[src/rtl/clock_set_ctrl.sv]
// -----------------------------------------------------------------------------
// clock_set_ctrl
//
// Time-set controller for the digital clock. It conditions the raw mode and
// increment push-buttons (2-flop synchronizer, debouncer, rising-edge detect)
// and runs the RUN / SET_HOURS / SET_MINUTES state machine. It drives the
// counting enable, the seconds clear pulse, and the single-cycle increment
// strobes for the hours and minutes counters.
//
// Optional feature: define AUTO_REPEAT_EN to get auto-repeat increment strobes
// while the increment button is held in a set state. Without the macro, each
// press gives exactly one strobe and no repeat logic is built.
//
// Ports:
//   i_clk        in   system clock, the only clock
//   i_reset_n    in   asynchronous active-low reset
//   i_en         in   global enable (freezes the FSM and blocks strobes when low)
//   i_btn_mode   in   raw mode button, active-high, asynchronous
//   i_btn_inc    in   raw increment button, active-high, asynchronous
//   o_run_en     out  counting enable for the 1 Hz divider and counter chain
//   o_sec_clr    out  1-cycle pulse clearing seconds on SET_MINUTES -> RUN
//   o_min_inc    out  1-cycle increment strobe for the minutes counter
//   o_hour_inc   out  1-cycle increment strobe for the hours counter
//   o_mode       out  current state: 00 RUN, 01 SET_HOURS, 10 SET_MINUTES
// -----------------------------------------------------------------------------
module clock_set_ctrl #(
  parameter int DEBOUNCE_CYCLES      = 500_000,
  parameter int REPEAT_DELAY_CYCLES  = 25_000_000,
  parameter int REPEAT_PERIOD_CYCLES = 10_000_000
) (
  input  logic       i_clk,
  input  logic       i_reset_n,
  input  logic       i_en,
  input  logic       i_btn_mode,
  input  logic       i_btn_inc,
  output logic       o_run_en,
  output logic       o_sec_clr,
  output logic       o_min_inc,
  output logic       o_hour_inc,
  output logic [1:0] o_mode
);

  localparam int DB_W = $clog2(DEBOUNCE_CYCLES + 1);
  localparam logic [DB_W-1:0] DB_LAST = DB_W'(DEBOUNCE_CYCLES - 1);

  typedef enum logic [1:0] {
    ST_RUN         = 2'b00,
    ST_SET_HOURS   = 2'b01,
    ST_SET_MINUTES = 2'b10
  } state_t;

  // Bit 0 is the mode button, bit 1 the increment button.
  logic [1:0] btn_raw;
  logic [1:0] btn_press;

  assign btn_raw = {i_btn_inc, i_btn_mode};

  // ---------------------------------------------------------------------------
  // Per-button conditioning: synchronizer, debouncer, rising-edge detect.
  // The debounce counter only runs while the synchronized level disagrees
  // with the accepted level; any agreeing cycle restarts it, so a change is
  // accepted only after DEBOUNCE_CYCLES consecutive disagreeing cycles.
  // ---------------------------------------------------------------------------
  genvar gi;
  generate
    for (gi = 0; gi < 2; gi++) begin : g_btn
      logic            sync1_reg;
      logic            sync2_reg;
      logic            db_reg;
      logic            db_prev_reg;
      logic [DB_W-1:0] cnt_reg;

      always_ff @(posedge i_clk or negedge i_reset_n) begin
        if (!i_reset_n) begin
          sync1_reg   <= 1'b0;
          sync2_reg   <= 1'b0;
          db_reg      <= 1'b0;
          db_prev_reg <= 1'b0;
          cnt_reg     <= '0;
        end else begin
          sync1_reg   <= btn_raw[gi];
          sync2_reg   <= sync1_reg;
          db_prev_reg <= db_reg;
          if (sync2_reg == db_reg) begin
            cnt_reg <= '0;
          end else if (cnt_reg == DB_LAST) begin
            db_reg  <= sync2_reg;
            cnt_reg <= '0;
          end else begin
            cnt_reg <= cnt_reg + DB_W'(1);
          end
        end
      end

      // Press event is high for the single cycle after the debounced level
      // rises; the previous-level flop updates regardless of i_en, so presses
      // seen while disabled are dropped rather than held.
      assign btn_press[gi] = db_reg & ~db_prev_reg;
    end
  endgenerate

  logic mode_press;
  logic inc_press;
  logic inc_event;

  assign mode_press = btn_press[0];
  assign inc_press  = btn_press[1];

  state_t state_reg;
  state_t state_next;

`ifdef AUTO_REPEAT_EN
  // ---------------------------------------------------------------------------
  // Auto-repeat timer. After the press strobe it waits REPEAT_DELAY_CYCLES,
  // then fires every REPEAT_PERIOD_CYCLES while the increment button stays
  // held in a set state. It is held cleared whenever the button is released,
  // the state is about to change, the FSM is in RUN, or i_en is low.
  // ---------------------------------------------------------------------------
  localparam int RP_MAX = (REPEAT_DELAY_CYCLES > REPEAT_PERIOD_CYCLES) ?
                          REPEAT_DELAY_CYCLES : REPEAT_PERIOD_CYCLES;
  localparam int RP_W = $clog2(RP_MAX + 1);
  localparam logic [RP_W-1:0] RP_DELAY_LAST  = RP_W'(REPEAT_DELAY_CYCLES - 1);
  localparam logic [RP_W-1:0] RP_PERIOD_LAST = RP_W'(REPEAT_PERIOD_CYCLES - 1);

  logic            inc_level;
  logic            rep_active;
  logic            rep_fire;
  logic [RP_W-1:0] rep_limit;
  logic [RP_W-1:0] rep_cnt_reg;
  logic            rep_period_reg;  // 0: waiting initial delay, 1: periodic

  assign inc_level  = g_btn[1].db_reg;
  assign rep_active = i_en & inc_level & (state_reg != ST_RUN) & ~mode_press;
  assign rep_limit  = rep_period_reg ? RP_PERIOD_LAST : RP_DELAY_LAST;
  assign rep_fire   = rep_active & ~inc_press & (rep_cnt_reg == rep_limit);

  always_ff @(posedge i_clk or negedge i_reset_n) begin
    if (!i_reset_n) begin
      rep_cnt_reg    <= '0;
      rep_period_reg <= 1'b0;
    end else if (!rep_active || inc_press) begin
      // The press itself produces the first strobe; start the delay phase.
      rep_cnt_reg    <= '0;
      rep_period_reg <= 1'b0;
    end else if (rep_fire) begin
      rep_cnt_reg    <= '0;
      rep_period_reg <= 1'b1;
    end else begin
      rep_cnt_reg    <= rep_cnt_reg + RP_W'(1);
    end
  end

  assign inc_event = inc_press | rep_fire;
`else
  assign inc_event = inc_press;
`endif

  // ---------------------------------------------------------------------------
  // State machine. Strobes are registered so they line up with the state
  // register; a simultaneous mode press wins over an increment.
  // ---------------------------------------------------------------------------
  logic run_en_reg,   run_en_next;
  logic sec_clr_reg,  sec_clr_next;
  logic min_inc_reg,  min_inc_next;
  logic hour_inc_reg, hour_inc_next;

  always_comb begin
    state_next    = state_reg;
    sec_clr_next  = 1'b0;
    min_inc_next  = 1'b0;
    hour_inc_next = 1'b0;
    if (i_en) begin
      case (state_reg)
        ST_RUN: begin
          if (mode_press) state_next = ST_SET_HOURS;
        end
        ST_SET_HOURS: begin
          if (mode_press)     state_next    = ST_SET_MINUTES;
          else if (inc_event) hour_inc_next = 1'b1;
        end
        ST_SET_MINUTES: begin
          if (mode_press) begin
            state_next   = ST_RUN;
            sec_clr_next = 1'b1;
          end else if (inc_event) begin
            min_inc_next = 1'b1;
          end
        end
        default: state_next = ST_RUN;
      endcase
    end
    run_en_next = i_en & (state_next == ST_RUN);
  end

  always_ff @(posedge i_clk or negedge i_reset_n) begin
    if (!i_reset_n) begin
      state_reg    <= ST_RUN;
      run_en_reg   <= 1'b0;
      sec_clr_reg  <= 1'b0;
      min_inc_reg  <= 1'b0;
      hour_inc_reg <= 1'b0;
    end else begin
      state_reg    <= state_next;
      run_en_reg   <= run_en_next;
      sec_clr_reg  <= sec_clr_next;
      min_inc_reg  <= min_inc_next;
      hour_inc_reg <= hour_inc_next;
    end
  end

  assign o_run_en   = run_en_reg;
  assign o_sec_clr  = sec_clr_reg;
  assign o_min_inc  = min_inc_reg;
  assign o_hour_inc = hour_inc_reg;
  assign o_mode     = state_reg;

endmodule

[config.mk]
export PLATFORM = ihp-sg13g2
export DESIGN_NAME = clock_set_ctrl
export DESIGN_NICKNAME = d
export VERILOG_FILES = /design/src/rtl/clock_set_ctrl.sv
export SDC_FILE = /design/constraint.sdc
export NUM_CORES = 1
export LEC_CHECK = 0
export BUFFER_PORTS_ARGS = -buffer_cell sg13g2_buf_2
export CAP_MARGIN = 30
export CORE_UTILIZATION = 40
export DETAILED_ROUTE_END_ITERATION = 10
export SLEW_MARGIN = 40
export SYNTH_ARGS = -nofsm -noshare
export SYNTH_HDL_FRONTEND = slang
export SYNTH_SLANG_ARGS = --single-unit
[constraint.sdc]
create_clock -name i_clk -period 1.2 [get_ports i_clk]
set_input_delay 0.06 -clock i_clk [delete_from_list [all_inputs] [get_ports i_clk]]
set_output_delay 0.06 -clock i_clk [all_outputs]
set_load 0.02 [all_outputs]
== After elaboration in Yosys (flattened, before gate mapping) ==
Cells that the tools add are included.

* Add/subtract/negate cells: 2
* Equal/unequal tests: 6
* Mux-type cells: 18
* Bitwise operators: 7
* Reductions and logical operators: 4

{| class="wikitable"
|+ Operator list
! kind !! count
|-
| $mux W19 || 4
|-
| $add A19 B1 Y19 const B || 2
|-
| $eq A19 B19 Y1 const B || 2
|-
| $mux W1 || 9
|-
| $mux W2 || 4
|-
| $pmux W2 S3 || 1
|-
| $logic_not A2 Y1 || 2
|-
| $not A1 Y1 || 4
|-
| $reduce_and A2 Y1 || 2
|-
| $and A1 B1 Y1 || 3
|-
| $eq A1 B1 Y1 || 2
|-
| $eq A2 B1 Y1 const B || 1
|-
| $eq A2 B2 Y1 const B || 1
|}

* Flip-flop bits (word level): 52
* Bits of input ports: 5
* Output and inout port bits: 6
* Logic and storage cells: 52

== Logic depth before layout (Yosys ltp) ==
Gate-level depths: netlist (run 1).

* Depth after elaboration: 7
* Gate-level depth with buffers: 5
* Depth with buffers taken out: 4

== Worst setup path before layout (run 1) ==
No wires, ideal clock.

* Path type: reg-to-reg
* From: register g_btn[0].cnt_reg[4]
* To: register g_btn[0].cnt_reg[17]
* Arrival: 1.022 ns
* Required time: 1.062 ns
* Setup slack: 0.039 ns
* Stages on the path, launching flop included: 5
* Path buffers: 0
* Period minus slack after synthesis: 1.161 ns
* Cells stage by stage: dfrbpq_1 nand4_1 nor4_1 mux2_1 nor4_1

* Word-level cells in the longest chain between the ends: 3

{| class="wikitable"
|+ Ends and longest elaborated chain
! what !! RTL line !! source
|-
| from (decl) || 71 || <nowiki>logic [DB_W-1:0] cnt_reg;</nowiki>
|-
| from (signal assigned) || 90 || <nowiki>cnt_reg <= cnt_reg + DB_W'(1);</nowiki>
|-
| $add A19 B1 Y19 or $eq A19 B19 Y1 (tied branches) || 90, 86 ||
|-
| $mux W19 (*) || 86 || <nowiki>end else if (cnt_reg == DB_LAST) begin</nowiki>
|-
| $mux W19 (*) || 84 || <nowiki>if (sync2_reg == db_reg) begin</nowiki>
|}

Mark *: on every way between the ends. The rest lies on a longest branch, timed or not.
A chain may end at the register's enable or synchronous reset.

== Worst setup path in the final report (run 1) ==
* From: register g_btn[0].cnt_reg[11]
* To: register g_btn[0].cnt_reg[18]

Same word-level chain as after synthesis.

==> flow_metrics.py, run 1 <==
metrics = {
    "critical_path": {
        "rr_startpoint": "g_btn[0].cnt_reg[11]$_DFF_PN0_",
        "start_kind": "flip-flop",
        "critical_path.top_delay_family": "simple AND/OR/NAND/NOR gates",
        "cp_max_fo": 3,
        "reg2reg_depth": 5,
        "max_stage_delay_ps": 210,
        "rr_endpoint": "g_btn[0].cnt_reg[18]$_DFF_PN0_",
        "cp-end-kind": "flip-flop",
        "reg2reg_slack_ps": 60,
        "cp_num_buf_inv": 1,
        "path_class": "reg -> reg",
        "cp_data_arrival_time_ps": 1240,
        "cp.required_ps": 1290,
        "slowest_stage": "dfrbpq_2",
        "worstSetupPathDepth": 5,
        "path_cells": "nand4_1 -> buf_2 -> nor4_2 -> mux2_1 -> nor4_1",
    },
    "placement": {
        "hpwl_um": 4420,
        "port_buffers": 10,
        "place_congestion": 0.447,
    },
    "cells_and_area": {
        "utilization": 0.470,
        "nFillCells": 613,
        "drive_above_1_share": 0.130,
        "nNetsFinal": 296,
        "area_delta_synth_final_pct": 12.9,
        "antenna_cells": 0,
        "largest_register_ffs": 38,
        "final_common_cell": "dfrbpq_1",
        "final_cell_mix": "dfrbpq_1, nor2_1, buf_1",
    },
    "timing": {
        "setup_viol_count_final": 0,
        "max_freq_ghz": 0.875,
        "clock_skew_ps": 3.74,
        "worst_pin_slew_ps": 301,
        "period_share": 0.952,
        "setup_tns_ps": 0,
        "hold_viol": 0,
        "fanout_violations": 0,
        "slew_viol_final": 0,
        "min_period_ps": 1140,
        "slew_headroom": 0.880,
    },
    "synthesis": {
        "syn_avg_cell_area_um2": 18.9,
        "yosysWarnings": 1,
        "synth-simple-area-share": 0.257,
        "synth_seq_cells": 52,
        "synth_top_area_frac": 0.570,
        "syn_inst": 236,
        "ys_types": 27,
        "yosys-top-cells-area": "dfrbpq_1, xnor2_1, nor2_1, nor4_1, xor2_1",
        "yosys.area.top_type": "dfrbpq_1",
        "synthMuxAreaShare": 0.0325,
        "synth-main-ff-cell": "dfrbpq_1",
        "synth_comb_area_leader": "simple AND/OR/NAND/NOR gates",
        "synthXorXnorAreaFrac": 0.104,
        "synth_nets": 241,
        "syn_area_um2": 4470,
        "synth_compound_gate_area_share": 0.00609,
        "ys_seq_area_frac": 0.570,
    },
    "clocking": {
        "clkTransAtPathRegs_ps": 50,
        "numCtsBuffers": 9,
        "clock_sinks": 52,
        "cts_tree": "built",
        "cts_buffer_depth": 2,
        "root_buffer": "buf_4",
        "htreeDepth": 3,
        "insertion_delay_ps": 230,
    },
    "grt": {
        "top_usage_layer": "Metal2",
        "first_global_vias": 1869,
        "antenna_found_initial": 0,
        "metal4_usage": 0.000236,
        "grt_usage": 0.0453,
        "grt_pass1_wl_um": 10200,
        "overflow": 0,
        "grt_use_metal2": 0.108,
        "grt_max_degree": 9,
        "use_metal3": 0.0763,
    },
    "routing": {
        "ant_nets": 0,
        "route.detailed.drc": 0,
        "routed_wl_um": 6020,
        "avgRoutedWirePerCell_um": 20.6,
        "vias": 1807,
        "first_iter_violations": 95,
        "dr.pass1.iters": 4,
        "via_per_inst": 6.17,
    },
    "floorplan": {
        "die_width_um": 141,
        "start_util": 0.417,
        "pin_count": 11,
        "die_area_um2": 19800,
        "core_um2": 10700,
        "taps": 0,
        "rows": 27,
        "fp.dieH_um": 141,
    },
    "hold_path": {
        "hold_path.class": "in -> async",
    },
    "run": {
        "cap_viol_max_count": 0,
    },
    "pwr": {
        "ir_drop_v": 0.00354,
        "powerDensity_nw_per_um2": 611,
        "p_leak_uw": 0.376,
    },
    "run_status": {
        "status": "complete, no violations",
    },
}
[layout make-up]
cell class / instances / area, µm² / share of cell area
sequential: 52 / 2550 / 0.506
clock inverter: 4 / 21.8 / 0.00431
multi-input combinational: 165 / 1820 / 0.361
timing repair buffer: 52 / 459 / 0.0910
inverter: 11 / 59.9 / 0.0119
clock buffer: 9 / 131 / 0.0259
[Yosys cell counts, types with 3 or more instances]
cell type  count
dfrbpq_1      52
nor2_1        34
xnor2_1       21
nor3_1        16
nor4_1        15
nand4_1       14
inv_1         11
xor2_1        11
nand2_1       10
nand3_1        9
mux2_1         8
buf_1          6
and2_1         5
and4_1         5
nor2b_1        3
or2_1          3
[report_power, final]
part | switching, µW | internal [µW] | total (µW)
clock network | 359 | 286 | 646
registers | 11.4 | 2350 | 2360
logic | 45.5 | 29.0 | 74.5
total | 416 | 2670 | 3080
[kinds of logic (layout without fill, tap and decap cells)]
| group | after synthesis | after routing |
|---|---|---|
| muxes | 8 | 8 |
| AOI/OAI and AO/OA | 3 | 3 |
| and+or+nand+nor | 122 | 122 |
| DFF | 52 | 52 |
| xor gates and xnor gates | 32 | 32 |
| buffers and inverters | 19 | 76 |
[worst reg2reg max path, delay by kind of cell, from the launching register on]
| kind | cells | stage delay, ps |
|---|---|---|
| buf+inv | 1 | 130 |
| simple gates | 3 | 470 |
| flops | 1 | 210 |
| mux | 1 | 200 |
[how the worst max path moves through the flow]
stage,endpoint,start
after floorplan,g_btn[0].cnt_reg[17]$_DFF_PN0_,g_btn[0].cnt_reg[4]$_DFF_PN0_
after global placement,g_btn[0].cnt_reg[18]$_DFF_PN0_,g_btn[0].cnt_reg[8]$_DFF_PN0_
after detailed placement,g_btn[1].cnt_reg[18]$_DFF_PN0_,g_btn[1].cnt_reg[10]$_DFF_PN0_
after CTS,g_btn[0].cnt_reg[17]$_DFF_PN0_,g_btn[0].cnt_reg[1]$_DFF_PN0_
after global routing,g_btn[0].cnt_reg[18]$_DFF_PN0_,g_btn[0].cnt_reg[11]$_DFF_PN0_
final,g_btn[0].cnt_reg[18]$_DFF_PN0_,g_btn[0].cnt_reg[11]$_DFF_PN0_
[metrics by stage]
| stage | cells | instance area, µm² | setup WS [ps] | hold WS (ps) | power, µW |
|---|---|---|---|---|---|
| finish | 293 | 5050 | 57.1 | 71.9 | 3080 |
| global route | 293 | 5050 | -24.1 | 55.2 | 3180 |
| CTS | 285 | 4930 | 53.0 | 0.579 | 3100 |
| detailed placement | 270 | 4740 | 60.4 | 151 | 2460 |
| global placement | 270 | 4740 | 71.4 | 152 | 2460 |
| floorplan | 236 | 4470 | 39.3 | 92.2 | 2420 |
[layer usage]
layer   vias to the layer above  routed length [µm]
Metal5                        -                   2
Metal4                        2                 178
Metal3                       38                2710
Metal2                      791                3130
Metal1                      976                   -
[repair_timing]
action	in CTS	in global routing
setup buffers	0	7
hold endpoints to repair	2	2
resized for setup	0	8
hold buffers	2	1
setup endpoints to repair	0	10
Note: power is estimated with default switching activity, not from simulation.
==> run 2, diff against run 1 <==
- ABC_AREA: unset -> 1
==> flow_metrics.py, run 2 <==
metrics = {
    "placement": {
        "port_buffers": 10,
        "dp_cells": 291,
        "place_area_um2": 4530,
        "place_congestion": 0.452,
        "hpwl_um": 4170,
    },
    "cells_and_area": {
        "final_common_cell": "buf_1",
        "antenna_cells": 0,
        "drive_above_1_share": 0.232,
        "final_cell_mix": "buf_1, dfrbpq_1, nor2_1",
        "area_delta_synth_final_pct": 23.5,
        "fin_area_um2": 5050,
        "stdcell_count": 327,
        "nNetsFinal": 328,
        "largest_register_ffs": 38,
    },
    "clocking": {
        "root_buffer": "buf_4",
        "numCtsBuffers": 9,
        "clock_sinks": 52,
        "htreeDepth": 3,
        "insertion_delay_ps": 230,
        "cts_tree": "built",
        "clkTransAtPathRegs_ps": 50,
        "cts_buffer_depth": 2,
    },
    "grt": {
        "use_metal3": 0.0696,
        "grt_usage": 0.0475,
        "top_usage_layer": "Metal2",
        "grt_pass1_wl_um": 9870,
        "antenna_found_initial": 0,
        "first_global_vias": 1816,
        "metal4_usage": 0,
        "overflow": 0,
        "grt_max_degree": 9,
        "grt_use_metal2": 0.127,
    },
    "pwr": {
        "p_total_uw": 3130,
        "p_leak_uw": 0.326,
        "powerDensity_nw_per_um2": 620,
        "ir_drop_v": 0.00388,
        "sw_frac_of_total": 0.138,
        "pwr-share-clk": 0.213,
        "p_int_uw": 2700,
        "share_comb_of_total_power": 0.031,
        "power_switching_uw": 431,
        "seq_power_share": 0.756,
    },
    "timing": {
        "slew_viol_final": 0,
        "min_period_ps": 1430,
        "worst_pin_slew_ps": 232,
        "setup_ws_ps": -228,
        "setup_tns_ps": -2380,
        "clock_skew_ps": 6.39,
        "period_share": 1.19,
        "rsz0062_at_grt": "yes",
        "hold_viol": 0,
        "max_freq_ghz": 0.700,
        "slew_headroom": 0.907,
        "fanout_violations": 0,
        "setup_viol_count_final": 17,
    },
    "routing": {
        "avgRoutedWirePerCell_um": 17.9,
        "dr.pass1.iters": 4,
        "routed_wl_um": 5840,
        "vias": 1745,
        "first_iter_violations": 101,
        "ant_nets": 0,
        "route.detailed.drc": 0,
        "via_per_inst": 5.34,
    },
    "synthesis": {
        "yosysMostFrequentCell": "dfrbpq_1",
        "syn_avg_cell_area_um2": 17.5,
        "ys_types": 22,
        "synthTopCellsByCount": "dfrbpq_1, nor2_1, inv_1",
        "synth_top_area_frac": 0.623,
        "syn_area_um2": 4090,
        "yosys.area.top_type": "dfrbpq_1",
        "ys_seq_area_frac": 0.623,
        "synth_nets": 239,
        "yosys-top-cells-area": "dfrbpq_1, nor3_1, nor2_1, inv_1, nor3_2",
        "syn_inst": 234,
        "synth_seq_cells": 52,
        "yosysWarnings": 1,
        "synth-main-ff-cell": "dfrbpq_1",
    },
    "critical_path": {
        "rr_startpoint": "g_btn[0].cnt_reg[2]$_DFF_PN0_",
        "cp.required_ps": 1310,
        "reg2reg_slack_ps": -230,
        "path_class": "reg -> reg",
        "rr_endpoint": "g_btn[0].cnt_reg[16]$_DFF_PN0_",
        "cp_max_fo": 4,
        "start_kind": "flip-flop",
        "cp_data_arrival_time_ps": 1540,
        "cp-end-kind": "flip-flop",
        "reg2reg_depth": 11,
    },
    "floorplan": {
        "taps": 0,
        "die_area_um2": 18500,
        "pin_count": 11,
        "rows": 26,
        "core_um2": 9910,
        "fp.dieH_um": 136,
        "start_util": 0.413,
        "die_width_um": 136,
    },
    "run": {
        "cap_viol_max_count": 0,
    },
    "hold_path": {
        "hold_path.class": "in -> async",
    },
    "run_status": {
        "violations": "negative setup slack",
        "status": "complete, but fails checks",
    },
}
## run 2: timing repair
| item | in CTS | in global routing |
|---|---|---|
| setup buffers | 13 | 55 |
| endpoints found under the hold margin | 3 | 0 |
| endpoints found under the setup margin | 14 | 24 |
| hold buffers | 3 | 0 |
| gates resized for setup | 10 | 33 |
| pin swaps | 9 | 7 |
## run 2: cells by family (layout without fill, tap and decap cells)
logic type | count (synthesis) | in the layout | share of synthesized area
and+or+nand+nor | 132 | 132 | 0.290
DFF | 52 | 52 | 0.623
buffers and inverters | 39 | 132 | 0.0533
AOI/OAI and AO/OA | 6 | 6 | 0.0138
xor gates and xnor gates | 3 | 3 | 0.0107
muxes | 2 | 2 | 0.00888
## run 2: stage by stage
| step | util | worst slack [ps] | hold WS (ps) |
|---|---|---|---|
| after global placement | 0.457 | -165 | 152 |
| after CTS | 0.491 | -243 | 53.3 |
| after global routing | 0.510 | -412 | 47.8 |
| final | 0.510 | -228 | 52.2 |
| after floorplan | - | -249 | 92.2 |
| after detailed placement | 0.457 | -237 | 152 |
## run 2: power by group through the flow
stage	sequential, µW	combinational (µW)	clock [µW]
floorplan	2410	26.8	0
detailed placement	2400	88.5	0
global placement	2400	87.6	0
finish	2370	97.3	666
CTS	2370	96.7	694
global route	2370	110	760
## run 2: cell type report
| class | count | area [µm²] |
|---|---|---|
| Clock buffer | 11 | 145 |
| Inverter | 37 | 214 |
| Multi-Input combinational cell | 143 | 1460 |
| Timing Repair Buffer | 80 | 659 |
| Fill cell | 565 | 4860 |
| Clock inverter | 4 | 21.8 |
| Sequential cell | 52 | 2550 |
## run 2: critical path, cell delays in order (launching register included)
cell	delay, ps
dfrbpq_1	190
nand3_1	120
nor3_2	100
nand4_1	160
nor3_2	110
nand4_1	150
nor3_2	150
buf_2	130
nand2_2	60
inv_2	30
nand2b_1	50
a21oi_1	60
## run 2: worst max path at each step
stage	startpoint	to	slack, ps
after global placement	g_btn[1].cnt_reg[1]$_DFF_PN0_	g_btn[1].cnt_reg[16]$_DFF_PN0_	-160
after detailed placement	g_btn[1].cnt_reg[2]$_DFF_PN0_	g_btn[1].cnt_reg[17]$_DFF_PN0_	-240
final	g_btn[0].cnt_reg[2]$_DFF_PN0_	g_btn[0].cnt_reg[16]$_DFF_PN0_	-230
after CTS	g_btn[1].cnt_reg[1]$_DFF_PN0_	g_btn[1].cnt_reg[17]$_DFF_PN0_	-240
after floorplan	g_btn[0].cnt_reg[1]$_DFF_PN0_	g_btn[0].cnt_reg[18]$_DFF_PN0_	-250
after global routing	g_btn[0].cnt_reg[2]$_DFF_PN0_	g_btn[0].cnt_reg[18]$_DFF_PN0_	-410
## run 2: per-layer routing
layer,wire length (µm),up-vias,part of all wire
Metal3,2420,22,0.41
Metal1,-,986,-
Metal4,139,0,0.024
Metal2,3280,737,0.56
Metal5,0,-,0
==> run 3, diff against run 2 <==
- BUFFER_PORTS_ARGS: -buffer_cell sg13g2_buf_2 -> unset
- DONT_BUFFER_PORTS: unset -> 1
- RECOVER_POWER: unset -> 100
==> flow_metrics.py, run 3 (synthesized netlist as in run 2, its figures left out) <==
metrics = {
    "run_status": {
        "status": "complete, but fails checks",
        "violations": "max-fanout violations, negative setup slack",
    },
    "pwr": {
        "share_comb_of_total_power": 0.025,
        "power_switching_uw": 439,
        "seq_power_share": 0.759,
        "p_leak_uw": 0.338,
        "powerDensity_nw_per_um2": 651,
        "pwr-share-clk": 0.217,
        "ir_drop_v": 0.00474,
        "p_int_uw": 2690,
        "sw_frac_of_total": 0.140,
    },
    "timing": {
        "hold_viol": 0,
        "holdWs_ps": 197,
        "rsz0062_at_grt": "yes",
        "setup_ws_ps": -197,
        "clock_skew_ps": 9.39,
        "max_freq_ghz": 0.716,
        "fanout_violations": 1,
        "setup_viol_count_final": 14,
        "slew_headroom": 0.720,
        "period_share": 1.16,
        "slew_viol_final": 0,
        "min_period_ps": 1400,
        "worst_pin_slew_ps": 703,
    },
    "critical_path": {
        "cp_data_arrival_time_ps": 1510,
        "cp.required_ps": 1310,
        "cp_max_fo": 6,
        "path_cells": "nand3_1 -> nor3_2 -> nand4_1 -> nor3_2 -> nand4_1 -> nor3_2 -> nand2_2 -> inv_2 -> nand2b_1 -> a21oi_1",
        "path_class": "reg -> reg",
        "max_stage_delay_ps": 190,
        "slowest_stage": "dfrbpq_1",
        "worst_path_most_repeated_cell": "nor3_2",
        "cp-end-kind": "flip-flop",
        "start_kind": "flip-flop",
    },
    "grt": {
        "grt_max_degree": 53,
        "grt_pass1_wl_um": 9300,
        "metal4_usage": 0,
        "first_global_vias": 1720,
        "overflow": 0,
        "top_usage_layer": "Metal2",
        "grt_use_metal2": 0.113,
        "antenna_found_initial": 0,
        "grt_usage": 0.0443,
        "use_metal3": 0.0692,
    },
    "clocking": {
        "clock_sinks": 52,
        "root_buffer": "buf_4",
        "insertion_delay_ps": 230,
        "htreeDepth": 3,
        "cts_buffer_depth": 2,
        "numCtsBuffers": 9,
        "cts_tree": "built",
        "clkTransAtPathRegs_ps": 50,
    },
    "routing": {
        "avgRoutedWirePerCell_um": 18.2,
        "first_iter_violations": 108,
        "ant_nets": 0,
        "dr.pass1.iters": 4,
        "via_per_inst": 5.46,
        "wl_metal3_um": 2350,
        "drt-metal2-wl_um": 3070,
        "metal4WireLength_um": 65,
        "routed_wl_um": 5490,
        "route.detailed.drc": 0,
        "vias": 1648,
    },
    "run": {
        "cap_viol_max_count": 0,
    },
    "cells_and_area": {
        "stdcell_count": 302,
        "drive_above_1_share": 0.192,
        "fin_area_um2": 4810,
        "largest_register_ffs": 38,
        "antenna_cells": 0,
        "final_cell_mix": "dfrbpq_1, buf_1, inv_1",
        "nNetsFinal": 303,
        "final_common_cell": "dfrbpq_1",
        "area_delta_synth_final_pct": 17.6,
    },
    "placement": {
        "dp_cells": 276,
        "place_congestion": 0.452,
        "hpwl_um": 3720,
        "place_area_um2": 4400,
        "port_buffers": 0,
        "dp_slack_ps": -213,
    },
    "floorplan": {
        "pin_count": 11,
        "core_um2": 9910,
        "die_width_um": 136,
        "rows": 26,
        "start_util": 0.413,
        "taps": 0,
        "die_area_um2": 18500,
        "fp.dieH_um": 136,
    },
    "hold_path": {
        "hold_path.class": "reg -> reg",
    },
}
## run 3: stage by stage
step,power (µW),utilization,TNS (ps)
2_1_floorplan,2440,-,-2000
3_3_place_gp,2450,0.444,-1390
3_5_place_dp,2460,0.444,-1790
4_1_cts,3130,0.472,-1780
5_1_grt,3230,0.485,-4130
6_report,3130,0.485,-1910
## run 3: worst max-delay path: cells and delay by family (launching register included)
kind | cells | cell delay [ps]
AND/OR/NAND/NOR | 8 | 970
flip-flops | 1 | 190
AO/OA/AOI/OAI | 1 | 70
buffers and inverters | 1 | 40
## run 3: worst paths after layout
check                                              start                             end  slack [ps]  depth (start not counted)
setup / recovery           g_btn[0].cnt_reg[1]$_DFF_PN0_  g_btn[0].cnt_reg[16]$_DFF_PN0_        -200                         10
hold / removal              g_btn[0].sync1_reg$_DFF_PN0_    g_btn[0].sync2_reg$_DFF_PN0_         200                          0
setup reg to reg           g_btn[0].cnt_reg[1]$_DFF_PN0_  g_btn[0].cnt_reg[16]$_DFF_PN0_        -200                         10
hold reg to reg             g_btn[0].sync1_reg$_DFF_PN0_    g_btn[0].sync2_reg$_DFF_PN0_         200                          0
max in group asynchronous                      i_reset_n             o_mode[0]$_DFF_PN0_         160                          2
min in group asynchronous                      i_reset_n  g_btn[0].cnt_reg[11]$_DFF_PN0_         990                          2
## run 3: layout make-up
type / count / area (µm²)
sequential: 52 / 2550
inverter: 37 / 212
fill: 573 / 5100
clock buffer: 11 / 145
clock inverter: 4 / 21.8
multi-input combinational: 143 / 1430
timing repair buffer: 55 / 448
## run 3: power by group through the flow
stage | registers (µW) | clock network [µW] | logic (µW)
detailed placement | 2410 | 0 | 45.8
floorplan | 2410 | 0 | 26.8
global route | 2370 | 772 | 87.4
CTS | 2370 | 704 | 52.6
finish | 2380 | 678 | 77.2
global placement | 2410 | 0 | 44.1
## run 3: what timing repair did
action                                 in CTS  in global routing
hold buffers                                3                  2
gates resized for setup                    11                 24
endpoints found under the hold margin      58                 52
setup buffers                               4                 33
setup endpoints to repair                  13                 19
pin swaps                                   1                  5
## run 3: per-layer routing
layer | vias to the layer above | part of all wire
Metal1 | 935 | -
Metal5 | - | 0
Metal3 | 16 | 0.43
Metal2 | 697 | 0.56
Metal4 | 0 | 0.012
